`config.mk`:
```
export PLATFORM = asap7
export DESIGN_NAME = cache_stats_reader
export DESIGN_NICKNAME = d
export VERILOG_FILES = /design/src/rtl/cache_stats_reader.sv
export SDC_FILE = /design/constraint.sdc
export NUM_CORES = 1
export LEC_CHECK = 0
export ABC_AREA = 0
export BUFFER_PORTS_ARGS = -buffer_cell BUFx2_ASAP7_75t_R
export CAP_MARGIN = 40
export CORE_UTILIZATION = 40
export CORNER = BC
export DETAILED_ROUTE_END_ITERATION = 12
export PLACE_DENSITY_LB_ADDON = 0.12
export SYNTH_ARGS = -nofsm -noshare
export SYNTH_HDL_FRONTEND = slang
export SYNTH_SLANG_ARGS = --single-unit
```
`constraint.sdc`:
```
# times in ps, capacitances in fF
create_clock -name clock_i -period 262 [get_ports clock_i]
set_input_delay 13.1 -clock clock_i [delete_from_list [all_inputs] [get_ports clock_i]]
set_output_delay 13.1 -clock clock_i [all_outputs]
set_load 1 [all_outputs]
```
`src/rtl/cache_stats_reader.sv`:
```
// cache_stats_reader: sweeps statistics indices through the controller and streams the frozen snapshot out
module cache_stats_reader #(
  parameter int FIRST_INDEX   = 0,
  parameter int LAST_INDEX    = 16,
  parameter int SETTLE_CYCLES = 2
) (
  input  logic        clock_i,
  input  logic        reset_i,
  input  logic        start_i,
  input  logic        count_en_i,
  output logic [31:0] comm_o,
  output logic [1:0]  select_o,
  input  logic [31:0] comm_i,
  output logic [31:0] word_o,
  output logic [4:0]  index_o,
  output logic        valid_o,
  input  logic        ready_i,
  output logic        busy_o,
  output logic        done_o
);
  localparam logic [2:0] IDLE    = 3'd0;
  localparam logic [2:0] DRIVE   = 3'd1;
  localparam logic [2:0] SETTLE  = 3'd2;
  localparam logic [2:0] CAPTURE = 3'd3;
  localparam logic [2:0] SEND    = 3'd4;
  localparam logic [2:0] DONE    = 3'd5;
  localparam logic [4:0] FIRST       = 5'(FIRST_INDEX);
  localparam logic [4:0] LAST        = 5'(LAST_INDEX);
  localparam logic [3:0] SETTLE_LOAD = 4'(SETTLE_CYCLES - 1);
  logic [2:0] state, state_n;
  logic [4:0] index, index_n;
  logic [3:0] settle_cnt;
  always_comb begin
    state_n = state;
    index_n = index;
    case (state)
      IDLE: if (start_i) begin
        state_n = DRIVE;
        index_n = FIRST;
      end
      DRIVE:   state_n = SETTLE;
      SETTLE:  state_n = (settle_cnt == 4'd0) ? CAPTURE : SETTLE;
      CAPTURE: state_n = SEND;
      SEND: if (ready_i) begin
        state_n = (index == LAST) ? DONE : DRIVE;
        index_n = (index == LAST) ? index : index + 5'd1;
      end
      default: state_n = IDLE;
    endcase
  end
  always_ff @(posedge clock_i) begin
    if (reset_i) begin
      state      <= IDLE;
      index      <= FIRST;
      settle_cnt <= 4'd0;
      word_o     <= 32'd0;
      index_o    <= 5'd0;
      comm_o     <= 32'd0;
    end else begin
      state      <= state_n;
      index      <= index_n;
      settle_cnt <= (state == DRIVE) ? SETTLE_LOAD :
                    (state == SETTLE && settle_cnt != 4'd0) ? settle_cnt - 4'd1 : settle_cnt;
      comm_o     <= {7'd0, count_en_i & (state_n == IDLE), 19'd0, index_n};
      if (state == CAPTURE) begin
        word_o  <= comm_i;
        index_o <= index;
      end
    end
  end
  assign select_o = 2'b00;
  assign valid_o  = (state == SEND);
  assign done_o   = (state == DONE);
  assign busy_o   = (state != IDLE);
endmodule

```
Word-level counts from Yosys, hierarchy flattened
Cells that the tools add are included.

Word-level logic and storage cells: 36. Register bits after elaboration: 81. Output and inout bits: 74.

Mux-type cells: 11. Bitwise operators: 1. Equal/unequal tests: 6. Reduce and logical (&&, ||, !) cells: 8. Add/sub/neg operators: 2.

Operators with widths (count): 5-bit 2-to-1 mux (3); 3-bit one-hot mux with 5 select lines (1); 5-bit one-hot mux with 2 select lines (1); 3-bit 2-to-1 mux (3); 3-bit by 2-bit equality test with 1-bit output (second input constant) (2); 3-bit equality test (second input constant) (2); 3-bit logical NOT (2); 5-bit by 1-bit adder with 5-bit output (second input constant) (1); 5-bit equality test (second input constant) (1); 4-bit logical NOT (1); 4-bit nonzero test (1); 4-bit by 1-bit subtractor with 4-bit output (second input constant) (1); 3-bit by 1-bit equality test with 1-bit output (second input constant) (1); 1-bit 2-to-1 mux (3); 3-bit nonzero test (1); 2-bit nonzero test (1); 2-bit OR reduction (1); 1-bit AND (1); 1-bit logical AND (1).

Depth between registers and ports, before layout
Gate-level depths: netlist of run 1.

Depth in word-level cells: 6. Mapped depth: 5. Gate-level depth less buffers: 4.

Worst setup path after synthesis of run 1
OpenSTA, ideal clock, no wires.

Path type: flip-flop to flip-flop. Start point: register state[2]. End point: register word_o[10]. Setup slack: 96.4 ps. Buffers on the path: 1. Data arrival time: 155.5 ps. Stages on the path, launching flop included: 6. Library setup time: 10.1 ps. Period minus slack after synthesis: 165.6 ps. Data required time: 251.9 ps. Path through: DFFHQNx1 > INVx3 > OR3x2 > BUFx6f > OR2x2 > OA211x2.

Cells in the longest elaborated chain, start to end: 1.

RTL lines: start, declared (RTL line 30) `logic [2:0] state, state_n;`; start signal, assigned (RTL line 60) `state <= state_n;`; 3-bit by 2-bit equality test with 1-bit output (RTL line 65) `if (state == CAPTURE) begin`; end signal, assigned (RTL line 66) `word_o <= comm_i;`; end, declared (RTL line 14) `output logic [31:0] word_o,`.

Every way passes these cells. A chain may end at the register's enable or synchronous reset.

Worst setup path in the final report of run 1
Start point: register state[2]. End point: register word_o[0].

Same word-level chain as after synthesis.

==> flow_summary.toml, run 1 <==
[power]
ir_drop_mv = 3.77
power.density_mw_per_mm2 = 14700
p_switching_uw = 150
power.internal_uw = 445
p_seq_share_pct = 53.6
combPwrFrac_pct = 16.3
cellLeakagePower_uw = 0.0266
p_sw_share_pct = 25.2
pwr-share-clk_pct = 30.2

[logic_synthesis]
synth_common_cells = "INVx1, DFFHQNx1, OA211x2"
synth_comb_area_leader = "simple AND/OR/NAND/NOR gates"
syn_avg_cell_area_sq_um = 0.122
netlist.area_leader.share_pct = 44.0
ys.flop_type = "DFFHQNx1"
ys_types = 25
ys_top_cells_by_area = "DFFHQNx1, OA211x2, OR2x2"
synthCells = 272
yosys.area_share.simple_pct = 20.7
synth_compound_area_share_pct = 17.9
yosys_warnings = 1
yosysSeqAreaShare_pct = 44.0
yosys_register_bits = 50
synth_xor_area_share_pct = 0.484
async_flop_share_pct = 0
yosysTopAreaCell = "DFFHQNx1"
syn_area_sq_um = 33.1
synth_most_common_cell = "INVx1"
synthAdderAreaFrac_pct = 0

[clock_network]
clk_pin_slew_ps = 33
cts_resized = 0
insertion_delay_ps = 42
cts_tree = "done"
h-tree-depth = 2
numCtsBuffers = 5
clock_path_buffers = 2
clock-sinks = 50
cts_root_buf = "BUFx2"

[critical_path]
regToRegSetupSlack_ps = 53
worstPathArrival_ps = 251
crit_fanout = 42
crit_path_end_kind = "flip-flop"
crit_required_ps = 304
worstSetupPathType = "flip-flop to flip-flop"
startpoint_type = "flip-flop"

[timing]
fmax_mhz = 4790
setup_tns_ps = 0
fin_crit_sh_pct = 79.6
worst_pin_slew_ps = 120
min_period_ps = 209
rsz0062_at_grt = "false"
setup_viol = 0
slew_violations = 0
hold_viol = 0
slew_headroom_pct = 62.4
skew_ps = 4.16

[route]
drtIter0Drc = 39
dr_wl_m3_um = 267
dr.pass1.iters = 3
drtAntennaViolNets = 0
wl_m4_um = 71
wl_um = 654
wl_m2_um = 256
drt-wirelength-per-cell_um = 1.55
drc = 0
vias_per_cell = 5.73
num_vias = 2414

[place]
port_buffers = 82
place_hpwl_um = 488
place.gp.congestion = 0.493

[die]
initial_core_util_pct = 41.0
die_w_um = 11.1
coreArea_sq_um = 80.8
die_area_sq_um = 123
rows = 33
ios = 111
die_height_um = 11.1

[grt]
grt_pass1_wl_um = 1050
grt_pass1_vias = 2404
grt_max_degree = 43
grt-ovfl-total = 0
grt_usage_pct = 6.47

[status]
outcome = "finished clean"

[cells_and_area]
drive_above_1_share_pct = 49.6
final_core_util_pct = 50.1
syn_to_final_growth_pct = 22.3
fill_cells = 485
nets = 391
multi_input_area_sq_um = 12.9
register_area_sq_um = 14.6
antennaDiodeCount = 0

[job]
maxCapViolCount = 0

[worst_hold_path]
hold_path_class = "primary input to flip-flop"
[placed cells by master, fill, tap and decap left out, drive strengths merged, types with 3 or more instances in the layout]
cell type and count:
DFFHQN 50, NAND2 9, AND2 3, AO21 3, BUF 96, TIELO 28, OA211 40, OR3 8
AND3 6, INV 53, AND4 5, AOI21 4, OR2 33, NOR2 7
[worst max-delay path: stages (launching register included)]
cell	delay [ps]
DFFHQNx1	60
INVx3	14
OR3x2	58
OR2x2	33
OA211x2	25
[flip-flops by register name (all words and copies together), names as in the netlist]
register / cells
word_o: 32
state: 3
settle_cnt: 4
index_o: 5
comm_o: 6
[per-stage QoR]
step / cells / hold slack, ps / instance area (sq um) / setup WS, ps / total power [uW]
after floorplan: 299 / 15.9 / 34.3 / 96.4 / 406
final: 421 / 1.87 / 40.5 / 53.4 / 595
after CTS: 421 / 0.610 / 40.5 / 59.3 / 599
after global routing: 421 / 0.179 / 40.5 / 51.8 / 613
after global placement: 408 / 28.7 / 39.2 / 58.2 / 425
after detailed placement: 408 / 28.7 / 39.2 / 57.4 / 425
[path summary, 6_finish.rpt]
path                                    start            end  depth (start not counted)
worst min-delay path                  reset_i      comm_o[2]                          4
worst min register to register  settle_cnt[3]  settle_cnt[3]                          1
worst max register to register       state[2]      word_o[0]                          4
worst max-delay path                 state[2]      word_o[0]                          4
[power groups by stage]
stage          sequential, uW  clock (uW)  combinational (uW)
3_5_place_dp              330           0                95.2
5_1_grt                   319         191                 102
2_1_floorplan             328           0                78.0
3_3_place_gp              330           0                95.4
6_report                  318         179                96.7
4_1_cts                   319         183                97.2
[logic make-up (layout without fill, tap and decap cells)]
logic type                after synthesis  after routing
other                                   1             28
and+or+nand+nor                        76             76
buffers and inverters                  93            149
DFF                                    50             50
xor gates and xnor gates                1              1
AOI/OAI and AO/OA                      51             51
[per-layer routing]
layer  share of wire, %  vias up  GRT usage (%)
M7                    0        -              0
M6                    0        0              0
M5                  8.9        0           3.45
M4                   11       72           3.19
M3                   41      162           11.5
M2                   39     1191           13.9
M1                    -      989              -
[timing repair]
action,in CTS,in global routing
hold endpoints to repair,9,0
setup buffers,0,0
hold buffers,5,0
[layout make-up]
| class | instances | area share, % |
|---|---|---|
| Clock buffer | 7 | 2.16 |
| Sequential cell | 50 | 36.0 |
| Inverter | 52 | 5.69 |
| Clock inverter | 1 | 0.180 |
| Tie cell | 28 | 3.02 |
| Tap cell | 66 | 4.75 |
| Multi-Input combinational cell | 128 | 32.0 |
| Timing Repair Buffer | 89 | 16.2 |
(Power assumes the default switching activity.)
==> inputs of run 2 (changes only) <==
- clock period: 262 -> 170 ps (I/O delays scaled with it)
==> flow_summary.toml, run 2 (synthesized netlist as in run 1, its figures left out) <==
[route]
wl_um = 694
drc = 0
drtAntennaViolNets = 0
drt-wirelength-per-cell_um = 1.51
drtIter0Drc = 65
dr_wl_m3_um = 317
wl_m4_um = 74
dr.pass1.iters = 2
wl_m2_um = 253
num_vias = 2646
vias_per_cell = 5.74

[critical_path]
reg2reg_to = "comm_o[4]"
rr_worst_depth = 5
reg2reg_from = "state[0]"
regToRegSetupSlack_ps = 6
worstSetupPathType = "flip-flop to flip-flop"
crit_fanout = 8
crit_required_ps = 204
startpoint_type = "flip-flop"
crit_path_end_kind = "flip-flop"
worstPathArrival_ps = 199

[timing]
fin_crit_sh_pct = 96.6
rsz0062_at_grt = "false"
slew_violations = 0
setup_viol = 0
slew_headroom_pct = 87.6
min_period_ps = 164
fmax_mhz = 6090
skew_ps = 3.49
fin_ws_ps = 5.83
hold_viol = 0
setup_tns_ps = 0
worst_pin_slew_ps = 39.6
timing.hold.ws_ps = 2.24

[cells_and_area]
final_common_cell = "BUFx2"
antennaDiodeCount = 0
final_cell_mix = "BUFx2, INVx1, DFFHQNx1"
syn_to_final_growth_pct = 31.5
reg.largest.list = "word_o (32), comm_o (6), index_o (5)"
drive_above_1_share_pct = 55.2
top_register = "word_o"
fill_cells = 475
final_core_util_pct = 53.9
nets = 431
largest_reg_flops = 32

[job]
maxCapViolCount = 0

[die]
rows = 33
die_w_um = 11.1
die_height_um = 11.1
ios = 111
die_area_sq_um = 123
initial_core_util_pct = 41.0
coreArea_sq_um = 80.8

[place]
pre_cts_ws_ps = 7.31
place.gp.congestion = 0.495
place_hpwl_um = 518
port_buffers = 82

[clock_network]
clock-sinks = 50
cts_tree = "done"
cts_root_buf = "BUFx2"
numCtsBuffers = 5
clock_path_buffers = 2
clk_pin_slew_ps = 33
h-tree-depth = 2
insertion_delay_ps = 41

[worst_hold_path]
hold_end = "word_o[16]"
min_from = "comm_i[16]"
min_path_cells = 3
hold_path_class = "primary input to flip-flop"

[status]
outcome = "finished clean"

[power]
power.density_mw_per_mm2 = 20900
ir_drop_mv = 5.06
cellLeakagePower_uw = 0.0294

[grt]
grt-ovfl-total = 0
grt_pass1_vias = 2503
grt_max_degree = 22
grt_pass1_wl_um = 1090
grt_usage_pct = 6.72
==> run 2: power breakdown <==
group | total [uW] | internal (uW) | switching [uW]
combinational | 176 | 97.4 | 78.6
sequential | 491 | 478 | 12.5
clock | 242 | 102 | 141
total | 909 | 677 | 232
==> run 2: layout make-up <==
class	count	area (sq um)	area share, %
Tap cell	66	1.92	4.42
Multi-Input combinational cell	128	13.0	29.9
Inverter	52	2.30	5.29
Timing Repair Buffer	129	9.70	22.3
Sequential cell	50	14.6	33.5
Clock buffer	8	0.787	1.81
Tie cell	28	1.22	2.81
==> run 2: worst max-delay path by stage <==
stage                   from         end  slack (ps)  cells past startpoint
global route        state[0]  word_o[30]        0.02                      4
global placement    state[0]  word_o[17]           9                      4
floorplan           state[2]  word_o[10]           4                      5
CTS                 state[1]     valid_o         0.5                      3
detailed placement  state[0]  word_o[15]           7                      4
finish              state[0]   comm_o[4]           6                      5
==> run 2: layer usage <==
metal  global-route usage, %  vias to the layer above  share of wire, %
M1                         -                     1069                 -
M2                      14.4                     1324                36
M3                      12.4                      184                46
M4                      2.83                       69                11
M5                      3.38                        0               7.1
M6                         0                        0                 0
M7                         0                        -                 0
==> run 2: critical path: stages (launching register included) <==
cell and delay [ps]:
DFFHQNx2 56, BUFx3 18, NAND2x1 6, OR5x1 36, OR4x1 31, AOI21x1 9
==> run 2: what timing repair did <==
action | 4_1_cts | 5_1_grt
endpoints found under the setup margin | 1 | 6
hold endpoints to repair | 14 | 24
setup buffers | 0 | 2
hold buffers | 11 | 24
gates resized for setup | 1 | 2
pin swaps | 0 | 2
==> run 2: metrics by stage <==
step                total power [uW]  cell area, sq um  cells
floorplan                        625              34.3    299
global placement                 661              39.9    416
detailed placement               661              39.9    416
CTS                              896              41.6    435
global route                     938              43.6    461
finish                           909              43.6    461
==> inputs of run 3 (changes only) <==
--- a/config.mk
+++ b/config.mk
@@ -16,2 +16,3 @@
 export SYNTH_HDL_FRONTEND = slang
 export SYNTH_SLANG_ARGS = --single-unit
+export TNS_END_PERCENT = 1
==> constraint.sdc (replaced) <==
# times in ps, capacitances in fF
create_clock -name clock_i -period 170 [get_ports clock_i]
set_input_delay 25.5 -clock clock_i [delete_from_list [all_inputs] [get_ports clock_i]]
set_output_delay 25.5 -clock clock_i [all_outputs]
set_load 1 [all_outputs]
==> flow_summary.toml, run 3 (synthesized netlist as in run 1, its figures left out) <==
[status]
outcome = "finished, violations left"
violations = "negative setup slack"

[timing]
slew_violations = 0
skew_ps = 4.36
fin_crit_sh_pct = 101
setup_tns_ps = -3.69
min_period_ps = 172
hold_viol = 0
rsz0062_at_grt = "true"
fmax_mhz = 5800
slew_headroom_pct = 87.2
fin_ws_ps = -2.27
worst_pin_slew_ps = 41.1
setup_viol = 2

[critical_path]
critical_path.cell_chain = "AND2x4, AND2x4, BUFx6f"
endpoint = "valid_o"
worstSetupPathType = "flip-flop to primary output"
crit_cells = 3
worstPathArrival_ps = 147
cp_common_cell = "AND2x4"
regToRegSetupSlack_ps = 3
startpoint_type = "flip-flop"
path_buf_inv = 1
reg2reg_from = "state[1]"
critPathMaxStageDelay_ps = 56
reg2reg_to = "word_o[6]"
crit_path_end_kind = "primary output"
cp_top_family = "flip-flops"
crit_required_ps = 145
startpoint = "state[0]"
rr_worst_depth = 5
crit_fanout = 5
slowest_stage = "DFFHQNx2"

[power]
power_uw = 978
combPwrFrac_pct = 17.1
p_sw_share_pct = 24.3
power.density_mw_per_mm2 = 23300
p_switching_uw = 237
power.internal_uw = 740
ir_drop_mv = 6.35
cellLeakagePower_uw = 0.0290
p_seq_share_pct = 50.0
pwr-share-clk_pct = 32.9

[job]
maxCapViolCount = 0

[die]
die_height_um = 11.1
die_area_sq_um = 123
coreArea_sq_um = 80.8
rows = 33
initial_core_util_pct = 41.0
die_w_um = 11.1
ios = 111

[cells_and_area]
syn_to_final_growth_pct = 26.7
fin_cells = 430
drive_above_1_share_pct = 51.9
final_cell_mix = "BUFx2, INVx1, DFFHQNx1"
top_register = "word_o"
reg.largest.list = "word_o (32), comm_o (6), index_o (5)"
fill_cells = 472
largest_reg_flops = 32
nets = 400
antennaDiodeCount = 0
final_common_cell = "BUFx2"

[grt]
grt_pass1_wl_um = 1070
grt_pass1_vias = 2433
grt_usage_pct = 6.67
grt_max_degree = 22
grt-ovfl-total = 0

[clock_network]
cts_tree = "done"
h-tree-depth = 2
cts_root_buf = "BUFx2"
clock_path_buffers = 2
numCtsBuffers = 5
clock-sinks = 50
clk_pin_slew_ps = 35
insertion_delay_ps = 42

[place]
placedCellCount = 417
port_buffers = 82
place_hpwl_um = 520
place.gp.congestion = 0.494

[route]
dr.pass1.iters = 2
drc = 0
drt-wirelength-per-cell_um = 1.59
vias_per_cell = 5.84
wl_um = 684
drtIter0Drc = 70
drtAntennaViolNets = 0
num_vias = 2511

[worst_hold_path]
min_path_cells = 3
hold_path_class = "primary input to flip-flop"
run 3: changes by cell type in the layout (fill, tap and decap cells not counted):
cell / previous run / this run
AND2x2: 2 / 1
AND2x4: 1 / 2
AND3x1: 6 / 5
AND3x2: 0 / 1
BUFx2: 123 / 86
BUFx24: 0 / 1
BUFx3: 10 / 12
BUFx4f: 1 / 2
BUFx6f: 2 / 4
INVx1: 51 / 50
INVx2: 0 / 1
run 3: repair_timing:
item / 4_1_cts / 5_1_grt
resized for setup: 6 / 6
setup endpoints to repair: 3 / 28
pin swaps: 1 / 2
gates cloned: 0 / 0
setup buffers: 2 / 2
hold buffers: 1 / 0
endpoints found under the hold margin: 1 / 0
run 3: layout make-up:
| cell class | count | area, sq um | area share [%] |
|---|---|---|---|
| sequential | 50 | 14.6 | 34.8 |
| tap | 66 | 1.92 | 4.59 |
| clock buffer | 8 | 1.15 | 2.74 |
| timing repair buffer | 98 | 7.65 | 18.2 |
| multi-input combinational | 128 | 13.1 | 31.2 |
| inverter | 52 | 2.32 | 5.52 |
| tie | 28 | 1.22 | 2.92 |
run 3: how the worst min path moves through the flow:
| stage | from | to | slack, ps |
|---|---|---|---|
| 3_3_place_gp | settle_cnt[3] | settle_cnt[3] | 37 |
| 5_1_grt | count_en_i | comm_o[24] | 3 |
| 2_1_floorplan | count_en_i | comm_o[24] | 28 |
| 4_1_cts | reset_i | state[1] | 4 |
| 3_5_place_dp | settle_cnt[3] | settle_cnt[3] | 36 |
| 6_report | reset_i | state[1] | 4 |
run 3: metal layers:
layer	global-route usage, %	part of all wire, %	routed length (um)
M4	3.22	11	75
M2	14.2	37	254
M7	0	0	0
M3	12.3	44	299
M6	0	0	0
M5	3.17	7.9	54
run 3: tightest hold or removal path: cells and delay by family:
family	cells	cell delay [ps]
AOI/OAI and AO/OA	1	7
buffers and inverters	2	28
run 3: power by group through the flow:
stage	combinational (uW)	sequential, uW	clock, uW
after floorplan	120	505	0
after global placement	154	507	0
after detailed placement	153	508	0
after CTS	163	489	326
after global routing	176	490	339
final	167	489	321
run 3: stage by stage:
| step | hold WS [ps] | setup slack (ps) | area (sq um) | util [%] |
|---|---|---|---|---|
| final | 4.05 | -2.27 | 42.0 | 51.9 |
| after global routing | 2.74 | -6.67 | 42.0 | 51.9 |
| after CTS | 3.86 | -4.03 | 41.7 | 51.5 |
| after detailed placement | 36.5 | 5.74 | 40.0 | 49.5 |
| after global placement | 36.6 | 9.56 | 40.0 | 49.5 |
| after floorplan | 28.3 | 4.44 | 34.3 | - |
